===== config.mk =====
export PLATFORM = ihp-sg13g2
export DESIGN_NAME = ccc_dyncfg_sequencer
export DESIGN_NICKNAME = d
export VERILOG_FILES = /design/src/rtl/ccc_dyncfg_sequencer.sv
export SDC_FILE = /design/constraint.sdc
export NUM_CORES = 1
export LEC_CHECK = 0
export BUFFER_PORTS_ARGS = -buffer_cell sg13g2_buf_2
export CORE_MARGIN = 24
export CORE_UTILIZATION = 58
export DETAILED_ROUTE_END_ITERATION = 10
export PLACE_DENSITY = 0.93
export SLEW_MARGIN = 20
export SYNTH_ARGS = -nofsm -noshare
export SYNTH_HDL_FRONTEND = slang
export SYNTH_SLANG_ARGS = --single-unit

===== constraint.sdc =====
create_clock -name i_clk -period 1.7 [get_ports i_clk]
set_clock_uncertainty 0.2 [all_clocks]
set_input_delay 0.085 -clock i_clk [delete_from_list [all_inputs] [get_ports i_clk]]
set_output_delay 0.085 -clock i_clk [all_outputs]
set_load 0.01 [all_outputs]

===== src/rtl/ccc_dyncfg_sequencer.sv =====
// MSS CCC dynamic-configuration sequencer: serial config load, PLL lock qualification,
// fabric reset control and lock-loss monitoring. Optional SDOUT readback: CCC_CFG_READBACK_EN.
//
// state     | meaning
// ST_IDLE   | waiting for START after reset
// ST_SHIFT  | shifting config word into the CCC (SSHIFT=1, 2 cycles per bit)
// ST_UPDATE | SUPDATE strobe, 2 cycles
// ST_WAIT   | waiting for synced lock, timeout armed
// ST_STABLE | counting consecutive synced-lock-high cycles
// ST_RUN    | locked; fabric reset released, watching for lock loss
// ST_ERROR  | lock timeout or readback mismatch; waits for START
module ccc_dyncfg_sequencer #(
  parameter int CFG_W        = 81,
  parameter int LOCK_TIMEOUT = 65535,
  parameter int LOCK_STABLE  = 1023,
  parameter int CNT_W        = 8
) (
  input  logic             i_clk,
  input  logic             i_rst_n,
  input  logic             i_start,
  input  logic [CFG_W-1:0] i_cfg_word,
  input  logic             i_lock,
  input  logic             i_sdout,
  output logic             o_sclk,
  output logic             o_sdin,
  output logic             o_sshift,
  output logic             o_supdate,
  output logic             o_busy,
  output logic             o_done,
  output logic [1:0]       o_err,
  output logic             o_fab_rstn,
  output logic [CNT_W-1:0] o_loss_cnt
);

  localparam int BIT_W    = (CFG_W > 1) ? $clog2(CFG_W) : 1;
  localparam int TMO_W    = (LOCK_TIMEOUT > 1) ? $clog2(LOCK_TIMEOUT) : 1;
  localparam int STB_W    = (LOCK_STABLE > 2) ? $clog2(LOCK_STABLE - 1) : 1;
  localparam int STB_LOAD = (LOCK_STABLE > 2) ? LOCK_STABLE - 2 : 0;

  localparam logic [BIT_W-1:0] LAST_BIT   = BIT_W'(CFG_W - 1);
  localparam logic [TMO_W-1:0] TMO_LOAD   = TMO_W'(LOCK_TIMEOUT - 1);
  localparam logic [STB_W-1:0] STB_LOAD_V = STB_W'(STB_LOAD);

  typedef enum logic [2:0] {
    ST_IDLE, ST_SHIFT, ST_UPDATE, ST_WAIT, ST_STABLE, ST_RUN, ST_ERROR
  } state_t;

  state_t             r_state, w_state_nxt;
  logic [1:0]         r_sync;
  logic [CFG_W-1:0]   r_shreg, w_shreg_nxt;
  logic [BIT_W-1:0]   r_bit, w_bit_nxt;
  logic               r_phase, w_phase_nxt;
  logic               r_upd, w_upd_nxt;
  logic [TMO_W-1:0]   r_tmo, w_tmo_nxt;
  logic [STB_W-1:0]   r_stb, w_stb_nxt;
  logic [1:0]         r_err, w_err_nxt;
  logic [CNT_W-1:0]   r_loss, w_loss_nxt;
  logic               w_lock_s;
  logic               w_accept;
  logic               w_in_shift;

`ifdef CCC_CFG_READBACK_EN
  logic               r_pass, w_pass_nxt;
  logic [CFG_W-1:0]   r_rb, w_rb_nxt;
`else
  logic               w_unused_sdout;
  assign w_unused_sdout = i_sdout;
`endif

  assign w_lock_s = r_sync[1];

  always_ff @(posedge i_clk or negedge i_rst_n) begin
    if (!i_rst_n) begin
      r_state <= ST_IDLE;
      r_sync  <= '0;
      r_shreg <= '0;
      r_bit   <= '0;
      r_phase <= 1'b0;
      r_upd   <= 1'b0;
      r_tmo   <= '0;
      r_stb   <= '0;
      r_err   <= '0;
      r_loss  <= '0;
`ifdef CCC_CFG_READBACK_EN
      r_pass  <= 1'b0;
      r_rb    <= '0;
`endif
    end else begin
      r_state <= w_state_nxt;
      r_sync  <= {r_sync[0], i_lock};
      r_shreg <= w_shreg_nxt;
      r_bit   <= w_bit_nxt;
      r_phase <= w_phase_nxt;
      r_upd   <= w_upd_nxt;
      r_tmo   <= w_tmo_nxt;
      r_stb   <= w_stb_nxt;
      r_err   <= w_err_nxt;
      r_loss  <= w_loss_nxt;
`ifdef CCC_CFG_READBACK_EN
      r_pass  <= w_pass_nxt;
      r_rb    <= w_rb_nxt;
`endif
    end
  end

  assign w_accept = i_start &&
                    ((r_state == ST_IDLE) || (r_state == ST_RUN) || (r_state == ST_ERROR));

  always_comb begin
    w_state_nxt = r_state;
    w_shreg_nxt = r_shreg;
    w_bit_nxt   = r_bit;
    w_phase_nxt = r_phase;
    w_upd_nxt   = r_upd;
    w_tmo_nxt   = r_tmo;
    w_stb_nxt   = r_stb;
    w_err_nxt   = r_err;
    w_loss_nxt  = r_loss;
`ifdef CCC_CFG_READBACK_EN
    w_pass_nxt  = r_pass;
    w_rb_nxt    = r_rb;
`endif

    case (r_state)
      ST_SHIFT: begin
        w_phase_nxt = ~r_phase;
        if (r_phase) begin
          // Rotate rather than shift so the word is intact again after every pass.
          w_shreg_nxt = {r_shreg[0], r_shreg[CFG_W-1:1]};
`ifdef CCC_CFG_READBACK_EN
          w_rb_nxt = {i_sdout, r_rb[CFG_W-1:1]};
`endif
          if (r_bit == LAST_BIT) begin
            w_bit_nxt = '0;
`ifdef CCC_CFG_READBACK_EN
            if (!r_pass) begin
              w_pass_nxt = 1'b1;
            end else if (w_rb_nxt != w_shreg_nxt) begin
              w_state_nxt = ST_ERROR;
              w_err_nxt   = 2'b10;
            end else begin
              w_state_nxt = ST_UPDATE;
            end
`else
            w_state_nxt = ST_UPDATE;
`endif
          end else begin
            w_bit_nxt = r_bit + 1'b1;
          end
        end
      end
      ST_UPDATE: begin
        w_upd_nxt = ~r_upd;
        if (r_upd) begin
          w_state_nxt = ST_WAIT;
          w_tmo_nxt   = TMO_LOAD;
        end
      end
      ST_WAIT: begin
        // The cycle that first sees lock_s high counts as the first stable cycle.
        if (w_lock_s) begin
          if (LOCK_STABLE <= 1) begin
            w_state_nxt = ST_RUN;
          end else begin
            w_state_nxt = ST_STABLE;
            w_stb_nxt   = STB_LOAD_V;
          end
        end else if (r_tmo == '0) begin
          w_state_nxt = ST_ERROR;
          w_err_nxt   = 2'b01;
        end else begin
          w_tmo_nxt = r_tmo - 1'b1;
        end
      end
      ST_STABLE: begin
        if (!w_lock_s) begin
          w_state_nxt = ST_WAIT;
          w_tmo_nxt   = TMO_LOAD;
        end else if (r_stb == '0) begin
          w_state_nxt = ST_RUN;
        end else begin
          w_stb_nxt = r_stb - 1'b1;
        end
      end
      ST_RUN: begin
        if (!w_lock_s) begin
          w_state_nxt = ST_WAIT;
          w_tmo_nxt   = TMO_LOAD;
          if (r_loss != '1) w_loss_nxt = r_loss + 1'b1;
        end
      end
      default: ;
    endcase

    // START overrides any RUN lock-loss transition; the loss is still counted above.
    if (w_accept) begin
      w_state_nxt = ST_SHIFT;
      w_shreg_nxt = i_cfg_word;
      w_bit_nxt   = '0;
      w_phase_nxt = 1'b0;
      w_upd_nxt   = 1'b0;
      w_err_nxt   = 2'b00;
`ifdef CCC_CFG_READBACK_EN
      w_pass_nxt  = 1'b0;
`endif
    end
  end

  assign w_in_shift = (r_state == ST_SHIFT);
  assign o_sshift   = w_in_shift;
  assign o_sclk     = w_in_shift & r_phase;
  assign o_sdin     = w_in_shift & r_shreg[0];
  assign o_supdate  = (r_state == ST_UPDATE);
  assign o_busy     = !((r_state == ST_IDLE) || (r_state == ST_RUN) || (r_state == ST_ERROR));
  assign o_done     = (r_state == ST_RUN);
  assign o_fab_rstn = (r_state == ST_RUN);
  assign o_err      = r_err;
  assign o_loss_cnt = r_loss;

endmodule

=== Yosys cells after proc, flatten, opt, wreduce, memory -nomap -nowiden ===
Cells that the tools add are included.

* Bits of input ports: 86
* Register bits: 131
* Output and inout bits: 17
* Word-level logic and storage cells: 97

* Add/sub/neg operators: 4
* Bitwise operators: 5
* Mux-type cells: 34
* Reduce and logical (&&, ||, !) cells: 22
* Eq/ne operators: 22

{| class="wikitable"
|+ Operators with widths
! kind !! count
|-
| 81-bit two-way mux || 3
|-
| 16-bit two-way mux || 4
|-
| 16-bit case mux with 3 select lines || 1
|-
| 10-bit two-way mux || 3
|-
| 7-bit two-way mux || 4
|-
| 3-bit two-way mux || 9
|-
| 10-bit case mux with 2 select lines || 1
|-
| 16-bit zero test || 1
|-
| 16-bit by 1-bit subtractor with 16-bit output, second input constant || 1
|-
| 3-bit case mux with 5 select lines || 1
|-
| 2-bit != test, second input constant || 6
|-
| 2-bit nonzero test || 6
|-
| 10-bit zero test || 1
|-
| 10-bit by 1-bit subtractor with 10-bit output, second input constant || 1
|-
| 3-bit == test, second input constant || 3
|-
| 8-bit by 1-bit adder with 8-bit output, second input constant || 1
|-
| 2-bit two-way mux || 4
|-
| 4-bit != test, second input constant || 2
|-
| 8-bit != test, second input constant || 1
|-
| 7-bit by 1-bit adder with 7-bit output, second input constant || 1
|-
| 7-bit == test, second input constant || 1
|-
| 7-bit AND reduction || 1
|-
| 3-bit by 2-bit == test with 1-bit output, second input constant || 2
|-
| 3-bit by 2-bit != test with 1-bit output, second input constant || 2
|-
| 18 further kinds || 27
|}

=== Logic depth before layout (Yosys ltp) ===
Gate-level depths: netlist of the first run.

* Depth after elaboration: 6
* Gate-level depth with buffers: 9
* Mapped depth without buffers: 6

=== Least setup slack after synthesis of the first run ===
OpenSTA, ideal clock, no wires.

* Path kind: flip-flop to flip-flop
* From: register r_tmo[0]
* To: register r_tmo[14]
* Arrival: 1.132 ns
* Stages on the path, launching flop included: 8
* Slack: 0.247 ns
* Data required time: 1.379 ns
* Buffers on the path: 2
* Path through: dfrbpq_1 -> buf_8 -> or4_1 -> buf_4 -> or4_1 -> nor4_2 -> nand4_1 -> nor2b_1

* Cells in the longest elaborated chain, start to end: 4
* Elaborated cells on any way between the ends: 7
* Those cells by class: add/sub: 1; eq/ne: 1; mux: 3; reduce/logical: 2

{| class="wikitable"
|+ RTL lines
! item !! line !! RTL
|-
| from (decl) || 54 || <nowiki>logic [TMO_W-1:0] r_tmo, w_tmo_nxt;</nowiki>
|-
| from (signal assigned) || 95 || <nowiki>r_tmo <= w_tmo_nxt;</nowiki>
|-
| 16-bit by 1-bit subtractor with 16-bit output || 172 || <nowiki>w_tmo_nxt = r_tmo - 1'b1;</nowiki>
|-
| 16-bit two-way mux || 168 || <nowiki>end else if (r_tmo == '0) begin</nowiki>
|-
| 16-bit two-way mux || 161 || <nowiki>if (w_lock_s) begin</nowiki>
|-
| 16-bit case mux with 3 select lines || 124 || <nowiki>case (r_state)</nowiki>
|}

Parallel ways exist; a longest one is shown, timed or not. The select of a mux whose other input is x is not followed.
A chain may end at the register's enable or synchronous reset.

=== Final worst setup path of the first run ===
* From: register r_state[0]
* To: output o_sclk

* Cells in the longest elaborated chain, start to end: 2

{| class="wikitable"
|+ RTL lines
! item !! line !! RTL
|-
| from (decl) || 48 || <nowiki>state_t r_state, w_state_nxt;</nowiki>
|-
| from (signal assigned) || 89 || <nowiki>r_state <= w_state_nxt;</nowiki>
|-
| 3-bit by 1-bit == test with 1-bit output || 209 || <nowiki>assign w_in_shift = (r_state == ST_SHIFT);</nowiki>
|-
| 1-bit AND || 211 || <nowiki>assign o_sclk = w_in_shift & r_phase;</nowiki>
|-
| to (decl) || 24 || <nowiki>output logic o_sclk,</nowiki>
|}

Every way passes these cells.

==> results of run 1 <==
==> synth_stat cells <==
library cell    n
tielo           1
or4_1           4
nor3_2          1
and4_1          4
inv_1          25
or3_2           1
nor4_2          3
mux2_1        163
nand2_1        27
nor3_1         17
nand2b_1        4
a22oi_1        13
buf_1          13
nor2b_1        12
nor2_1         29
nor2_2          1
and2_1         10
buf_8           1
a221oi_1        6
nand4_1         6
dfrbpq_1      130
nand3_1        15
nor4_1          6
a21oi_2         1
xor2_1          4
a21oi_1        22
inv_4           1
buf_4           8
buf_2          21
or2_1           6
and3_1          5
xnor2_1         7
a21o_1          7
nand3b_1        2
o21ai_1        29
==> worst reg2reg max path, stage by stage, from the launching register on <==
cell and delay (ns):
dfrbpq_2 0.24, nor2b_2 0.16, nand3_1 0.21, buf_1 0.12, buf_1 0.07, buf_2 0.13, buf_2 0.17, mux2_1 0.18
mux2_1 0.13
==> layout make-up <==
class	instances	area [µm²]
fill	570	3872
tie	1	7.258
multi-input combinational	405	5362
clock buffer	49	1504
sequential	130	6374
clock inverter	2	10.89
timing repair buffer	268	3055
inverter	26	156.0
==> flip-flops by register name, indices dropped and copies added (netlist names) <==
name        flops
o_err           1
o_loss_cnt      8
r_bit           7
r_phase         1
r_shreg        81
r_state         3
r_stb          10
r_sync          2
r_tmo          16
r_upd           1
==> cells by family after synthesis <==
| group | Yosys count |
|---|---|
| AO/OA/AOI/OAI | 78 |
| multiplexers | 163 |
| other | 1 |
| buffers and inverters | 69 |
| XOR/XNOR | 11 |
| flip-flops | 130 |
| AND/OR/NAND/NOR | 153 |
==> what timing repair did <==
item / 4_1_cts / 5_1_grt
endpoints found under the setup margin: 1 / 77
gates resized for setup: 3 / 19
setup buffers: 1 / 2
hold buffers: 85 / 0
endpoints found under the hold margin: 104 / 0
pin swaps: 1 / 2
==> power breakdown <==
part           total [mW]  internal (mW)  switching [mW]
Combinational        3.94           2.07            1.87
Sequential           6.50           5.80           0.704
Clock                4.06           2.79            1.27
Total                14.5           10.7            3.84
==> layer usage <==
| layer | wire length (µm) | share of wire, % | vias to the layer above |
|---|---|---|---|
| Metal1 | - | - | 2811 |
| Metal2 | 18140 | 49 | 3182 |
| Metal3 | 13130 | 35 | 627 |
| Metal4 | 5712 | 15 | 14 |
| Metal5 | 63 | 0.17 | - |
==> worst max-delay path by stage <==
| stage | start | to | cells past startpoint |
|---|---|---|---|
| floorplan | r_tmo[0]$_DFFE_PN0P_ | r_tmo[14]$_DFFE_PN0P_ | 7 |
| global placement | r_state[1]$_DFFE_PN0P_ | r_shreg[64]$_DFFE_PN0P_ | 7 |
| detailed placement | r_state[1]$_DFFE_PN0P_ | r_shreg[60]$_DFFE_PN0P_ | 7 |
| CTS | r_state[0]$_DFFE_PN0P_ | o_sclk | 7 |
| global route | r_state[0]$_DFFE_PN0P_ | o_sclk | 7 |
| finish | r_state[0]$_DFFE_PN0P_ | o_sclk | 7 |
==> impl_results.md, run 1 <==
* Status: finished with violations
* Failing checks: max-fanout violations, negative setup slack
* CP delay by family, top: buffers and inverters
* Wire per inst at between 40 and 50 µm
* Placed instance area at 13470 µm²
* Slew Limit Headroom at between 80% and 90%
* Worst endpoint required time at roughly 1.4 ns
* Routability Congestion at 0.5185
* Worst reg2reg path startpoint: r_state[0]$_DFFE_PN0P_
* Cell Chain, Critical Path: nor2b_2 > nand3_1 > buf_8 > buf_2 > inv_8 > buf_8 > buf_2
* Metal3 usage at between 10% and 20%
* Via-to-Cell Ratio at 7.530
* Final setup violation count at 7
* Most frequent cells in the layout: mux2_1 (163), dfrbpq_1 (127), buf_2 (119)
* Placed insts at 742
* Reg2reg setup slack at -0.03 ns
* CTS tree: built
* Xor and xnor fraction of the mapped netlist area at 1.299%
* Worst-path maximum fanout at 8
* Cell area after layout at 16470 µm²
* Worst slew pin tran at 0.3158 ns
* Synthesized instance count at between 600 and 700
* PD cells at between 800 and 900 nW/µm²
* Hpwl dp at between 15000 and 20000 µm
* CP max stage cell: dfrbpq_2
* Vias at between 6000 and 7000
* Post-synthesis cell type count at 35
* CP max stage delay at 0.24 ns
* Clk sink count at 130
* Die H at 193.6 µm
* Yosys Warn Count at 1
* Metal4 Use GR at under 10%
* Static leakage at 439.3 nW
* DRT antenna net count at 0
* Reg-to-Reg End: r_shreg[13]$_DFFE_PN0P_
* Compound-gate portion of the synthesized area at 6.463%
* Row cnt at 37
* Main combinational cell family by area after synthesis: multiplexers
* Die ar. at about 37000 µm²
* Cell Area, Synth at 12290 µm²
* MaxCap Viol Count at 0
* Mean Syn Cell Area at roughly 20 µm²
* Yosys reg bits at 130
* Final slew viol count at 0
* First-pass GRT wire length at between 50000 and 60000 µm
* Core ar. at between 20000 and 25000 µm²
* Top cells by area, synth: dfrbpq_1 (52%), mux2_1 (24%), o21ai_1 (2.1%)
* DRT Pass-1 Iters at 5
* Clock buffer count from CTS at 49
* Synth top area share at between 50% and 60%
* Final worst slack at -0.03792 ns
* Share of post-route cells with drive strength above 1 at 22.25%
* Number of global-route vias before repair at ~6400
* Hold Path Cell Cnt at 0
* IO buf count at 100
* Critical Path AT at between 1 and 1.5 ns
* Area Overhead vs Synth at 34.02%
* Most Used Layer, Global Route: Metal2
* Reg clk slew, reported paths at 0.02 ns
* Simple-gate share of the synthesized area at roughly an eighth
* Initial Utilization at between 60 and 70%
* Tmin final at 1.738 ns
* Root Buffer: buf_8
* Antenna cell count at 0
* 1st-iter DRT viols at 809
* CP Class: reg2out
* Final WL at between 30000 and 40000 µm
* Max-fanout violation count at 1
* Total congestion overflow at 0
* HP Class: reg2reg
* Sequential area share after synthesis at 51.83%
* Nets at 967
* Hold_sp: r_sync[0]$_DFF_PN0_
* Buf/Inv on CP at 5
* Startpoint Class: register
* Final Power at around 15 mW
* H-tree levels at 5
* Hold slack final at between 0.001 and 0.0015 ns
* Syn Nets at 691
* Metal2 global-route usage at about a third
* Area leader, netlist: dfrbpq_1
* Final worst-path cycle share at 102.2%
* Final Hold Fails at 0
* Initial antenna violation count at 0
* Max rail drop VDD at 12.25 mV
* Gr usage total at 12.23%
* Pre-CTS setup slack at 0.07612 ns
* Tap Cells at 0
* Util after Layout at between 80% and 90%
* Fin Setup TNS at -0.1334 ns
* Horiz. Die Dim at just under 200 µm
* I/O pins at a little over 100
* Largest net degree at the start of global routing at 17
* Fin cells at between 800 and 900
* Min-Delay Endpoint: r_sync[1]$_DFF_PN0_
* Worst r2r path cells at 8
* Post-synthesis mux area share at between 20% and 30%
* Commonest non-fill, non-tap cell in the layout: mux2_1
* Clk buf depth at 3
* Critical Path End Type: output pin
* Fmax achieved at ~580 MHz
* # DRC at 0
* Skew-Pair Late Insertion Delay at between 0.3 and 0.4 ns
No activity file was read; power rests on OpenSTA's default activity.
==> inputs of run 2 (changes only) <==
BUFFER_PORTS_ARGS = default   (was -buffer_cell sg13g2_buf_2)
DONT_BUFFER_PORTS = 1   (was default)
PLACE_DENSITY = 0.87   (was 0.93)
clock period = 1.88 ns   (was 1.7 ns; I/O delays follow)
==> impl_results.md, run 2 (synthesized netlist as in run 1, its figures left out) <==
* Fin Setup TNS at 0 ns
* Final setup violation count at 0
* Critical Path End Type: register
* Initial Utilization at 60.41%
* Worst endpoint required time at ~1.9 ns
* Biggest regs: r_shreg (81), r_tmo (16), r_stb (10)
* Routability Congestion at ~0.53
* Initial antenna violation count at 0
* Hold Buf Count CTS at 84
* CP max stage cell: dfrbpq_1
* I/O pins at between 100 and 150
* Max reg flops at 81
* Share of post-route cells with drive strength above 1 at 8.556%
* Final Hold Fails at between 100 and 150
* IO buf count at 0
* Startpoint Class: register
* Number of global-route vias before repair at between 5000 and 6000
* Largest net degree at the start of global routing at 131
* CP max stage delay at about 0.27 ns
* Unrepaired setup endpoints after global routing: no
* Core ar. at about 20000 µm²
* Fmax achieved at 571.8 MHz
* Most frequent cells in the layout: mux2_1 (163), dfrbpq_1 (130), dlygate4sd3_1 (84)
* Area Overhead vs Synth at 23.24%
* Worst-path maximum fanout at 8
* Sw Share at between 20% and 30%
* Cell Chain, Critical Path: nor2b_1 > nand3_1 > buf_4 > buf_4 > buf_1 > mux2_1 > mux2_1
* DRT Pass-1 Iters at 4
* Tap Cells at 0
* Horiz. Die Dim at around 190 µm
* Root Buffer: buf_8
* CTS tree: built
* Hpwl dp at 15400 µm
* Clock buffer count from CTS at 49
* Fin cells at 748
* Skew-Pair Late Insertion Delay at about 0.37 ns
* PD cells at between 800 and 900 nW/µm²
* DRT antenna net count at 0
* Fillers at between 700 and 800
* Reg clk slew, reported paths at about 0.030 ns
* Nets at about 830
* Postcts setup bufs at 0
* Vias at 5393
* Tmin final at approximately 1.7 ns
* Static leakage at 487.6 nW
* Slew Limit Headroom at roughly 88%
* CP Class: reg2reg
* Worst slew pin tran at roughly 0.31 ns
* Hold slack final at -0.3625 ns
* Final WL at around 27000 µm
* Max-fanout violation count at 1
* Wire per inst at 35.80 µm
* Via-to-Cell Ratio at 7.210
* Gr usage total at around 9.8%
* Status: finished with violations
* Largest Register: r_shreg
* HP Class: in2async
* Final worst-path cycle share at ~93%
* Pint at 9.466 mW
* Total congestion overflow at 0
* H-tree levels at 5
* Die ar. at ~37000 µm²
* Max rail drop VDD at 13.67 mV
* Die H at 193.6 µm
* Flop pwr share at between 40% and 50%
* Clk buf depth at 3
* Antenna cell count at 0
* Clock network fraction of design power at between 20 and 30%
* Row cnt at 37
* Clk sink count at 130
* Final Power at ~12 mW
* Final slew viol count at 0
* Combinational share of power at 24.3%
* Cts repair resizes at 0
* First-pass GRT wire length at around 40000 µm
* Commonest non-fill, non-tap cell in the layout: mux2_1
* MaxCap Viol Count at 0
* Failing checks: negative hold slack, max-fanout violations
* Placed insts at roughly 610
* NetSw at around 2.9 mW
* Critical Path AT at 1.79 ns
* # DRC at 0
* 1st-iter DRT viols at 453
run 2: cell count changes in the layout (fill, tap and decap cells not counted), sizes merged:
cell,before,now
buf,232,100
dlygate4sd3,85,84
run 2: metrics by stage:
step | area, µm² | utilization, % | worst slack (ns)
after floorplan | 12290 | - | 0.4269
after global placement | 12250 | 60.23 | 0.2560
after detailed placement | 12250 | 60.23 | 0.2317
after CTS | 15140 | 74.42 | 0.1986
after global routing | 15140 | 74.45 | 0.02812
final | 15140 | 74.45 | 0.1311
run 2: worst max-delay path, delay by kind of cell, from the launching register on:
kind | cells | cell delay [ns]
DFF | 1 | 0.27
and+or+nand+nor | 2 | 0.38
buffers and inverters | 3 | 0.43
muxes | 2 | 0.34
run 2: layout make-up:
class                           instances  area (µm²)  share of cell area [%]
Tie cell                                1       7.258                 0.04792
Clock buffer                           49        1504                   9.932
Sequential cell                       130        6369                   42.05
Timing Repair Buffer                  135        1765                   11.66
Inverter                               26       147.0                  0.9704
Clock inverter                          2       10.89                 0.07188
Multi-Input combinational cell        405        5342                   35.27
run 2: path summary, 6_finish.rpt:
check	startpoint	slack [ns]	endpoint	depth (start not counted)
worst min-delay path	i_rst_n	-0.36	r_shreg[58]$_DFFE_PN0P_	0
worst min register to register	r_sync[0]$_DFF_PN0_	0	r_sync[1]$_DFF_PN0_	0
max in group asynchronous	i_rst_n	1.74	r_stb[6]$_DFFE_PN0P_	0
min in group i_clk	r_sync[0]$_DFF_PN0_	0	r_sync[1]$_DFF_PN0_	0
worst max-delay path	r_state[0]$_DFFE_PN0P_	0.13	r_shreg[59]$_DFFE_PN0P_	7
worst max register to register	r_state[0]$_DFFE_PN0P_	0.13	r_shreg[59]$_DFFE_PN0P_	7
run 2: layer usage:
layer   wire [µm]  global-route usage, %  up-vias
Metal2      14650                  26.96     2617
Metal1          -                      -     2537
Metal4       1491                 0.3479        6
Metal5         37                      0        -
Metal3      10610                  13.47      233
run 2: power groups by stage:
stage	clock, mW	sequential [mW]	combinational (mW)
global route	3.75	5.86	3.26
floorplan	0	5.53	2.36
detailed placement	0	5.72	2.69
finish	3.60	5.78	3.02
global placement	0	5.66	2.58
CTS	3.56	5.72	2.88
==> inputs of run 3 (changes only) <==
CORE_UTILIZATION = 55   (was 58)
PLACE_DENSITY = 0.83   (was 0.87)
==> impl_results.md, run 3 (synthesized netlist as in run 1, its figures left out) <==
* Reg clk slew, reported paths at approximately 0.030 ns
* Postcts setup bufs at 0
* First-pass GRT wire length at 40000 µm
* Status: finished with violations
* Largest net degree at the start of global routing at ~130
* CP max stage delay at roughly 0.2 ns
* Metal4 routed WL at ~1200 µm
* IO buf count at 0
* Max-fanout violation count at 1
* Cell area after layout at approximately 15000 µm²
* Initial antenna violation count at 0
* CP max stage cell: dfrbpq_1
* Wire per inst at 34.87 µm
* Routability Congestion at around 0.54
* Startpoint Class: register
* Fin Setup TNS at 0 ns
* Nets at between 800 and 900
* Via-to-Cell Ratio at between 7 and 8
* Vias at 5201
* Final WL at about 26000 µm
* Slew Limit Headroom at between 80% and 90%
* Largest Register: r_shreg
* 1st-iter DRT viols at ~490
* CTS tree: built
* Max reg flops at 81
* Clock buffer count from CTS at 49
* Tmin final at ~1.7 ns
* DRT Pass-1 Iters at 4
* Buf/Inv on CP at 4
* DRT antenna net count at 0
* Die H at 197.5 µm
* Horiz. Die Dim at slightly below 200 µm
* Unrepaired setup endpoints after global routing: no
* Worst endpoint required time at between 1.5 and 2 ns
* Commonest non-fill, non-tap cell in the layout: mux2_1
* PD cells at just over 800 nW/µm²
* Final setup violation count at 0
* Area Overhead vs Synth at 23.62%
* Failing checks: negative hold slack, max-fanout violations
* Static leakage at 553.7 nW
* Final slew viol count at 0
* Most frequent cells in the layout: mux2_1 (163), dfrbpq_1 (130), dlygate4sd3_1 (86)
* Critical Path End Type: register
* Tap Cells at 0
* Hpwl dp at ~16000 µm
* Root Buffer: buf_8
* CP delay by family, top: buffers and inverters
* Final Power at roughly 12 mW
* Worst-path maximum fanout at 7
* Critical Path AT at about 1.8 ns
* Gr usage total at ~9%
* DRT Metal2 WL at around 14000 µm
* H-tree levels at 5
* Hold slack final at -0.3670 ns
* Share of post-route cells with drive strength above 1 at 9.973%
* Final Hold Fails at 130
* Clk sink count at 130
* Initial Utilization at a little under three fifths
* Metal3 WL post-DR at just over 10000 µm
* Max rail drop VDD at between 10 and 15 mV
* Skew-Pair Late Insertion Delay at roughly 0.37 ns
* # DRC at 0
* Antenna cell count at 0
* Total congestion overflow at 0
* Core ar. at approximately 21000 µm²
* Die ar. at roughly 39000 µm²
* Number of global-route vias before repair at between 5000 and 6000
* Row cnt at 38
* Clk buf depth at 3
* CP Class: reg2reg
* Fmax achieved at roughly 570 MHz
* Worst slew pin tran at ~0.32 ns
* HP Class: in2async
* Final worst-path cycle share at 93.08%
* Placed instance area at 12250 µm²
* I/O pins at ~100
* MaxCap Viol Count at 0
* Biggest regs: r_shreg (81), r_tmo (16), r_stb (10)
* Cell Chain, Critical Path: buf_1 > nor2b_2 > nand3_1 > buf_4 > buf_2 > buf_2 > mux2_1 > mux2_1
[run 3: report_power, final]
group / internal, mW / switching, mW
Sequential: 5.24 / 0.517
Clock: 2.52 / 1.04
Combinational: 1.75 / 1.30
Total: 9.50 / 2.86
[run 3: layout make-up]
class | count | area, µm²
inverters | 26 | 147.0
multi-input cells | 405 | 5349
clock buffers | 49 | 1504
tie cells | 1 | 7.258
flip-flops and latches | 130 | 6369
repair buffers | 129 | 1805
fillers | 792 | 6251
clock inverters | 2 | 10.89
[run 3: routing by layer]
layer	GRT usage, %	vias up	part of all wire [%]
Metal1	-	2537	-
Metal2	24.13	2474	55
Metal3	12.75	186	40
Metal4	0.3739	4	4.8
Metal5	0	-	0.12
[run 3: repair_timing]
item	in CTS	in global routing
setup endpoints to repair	0	24
hold buffers	85	1
hold endpoints to repair	224	131
resized for setup	0	4
[run 3: metrics by stage]
step / cells / util, % / setup slack (ns) / hold WS [ns]
after detailed placement: 604 / 57.15 / 0.06355 / -0.07354
final: 742 / 70.85 / 0.1300 / -0.3670
after global routing: 742 / 70.85 / 0.01866 / -0.3531
after CTS: 740 / 70.69 / 0.02290 / -0.3312
after floorplan: 605 / - / 0.4269 / -0.07377
after global placement: 603 / 57.12 / 0.1808 / -0.07324
[run 3: path summary, 6_finish.rpt]
kind / startpoint / to / slack, ns / cells after the start
max: r_state[0]$_DFFE_PN0P_ / r_shreg[22]$_DFFE_PN0P_ / 0.13 / 8
min: i_rst_n / r_shreg[58]$_DFFE_PN0P_ / -0.37 / 0
max reg2reg: r_state[0]$_DFFE_PN0P_ / r_shreg[22]$_DFFE_PN0P_ / 0.13 / 8
min reg2reg: r_sync[0]$_DFF_PN0_ / r_sync[1]$_DFF_PN0_ / 0 / 0
max in group asynchronous: i_rst_n / r_tmo[10]$_DFFE_PN0P_ / 1.73 / 0
min in group i_clk: r_sync[0]$_DFF_PN0_ / r_sync[1]$_DFF_PN0_ / 0 / 0
[run 3: worst reg2reg max path: stages, from the launching register on]
cell and delay [ns]:
dfrbpq_1 0.20, buf_1 0.16, nor2b_2 0.18, nand3_1 0.15, buf_4 0.14, buf_2 0.12, buf_2 0.15, mux2_1 0.17
mux2_1 0.15
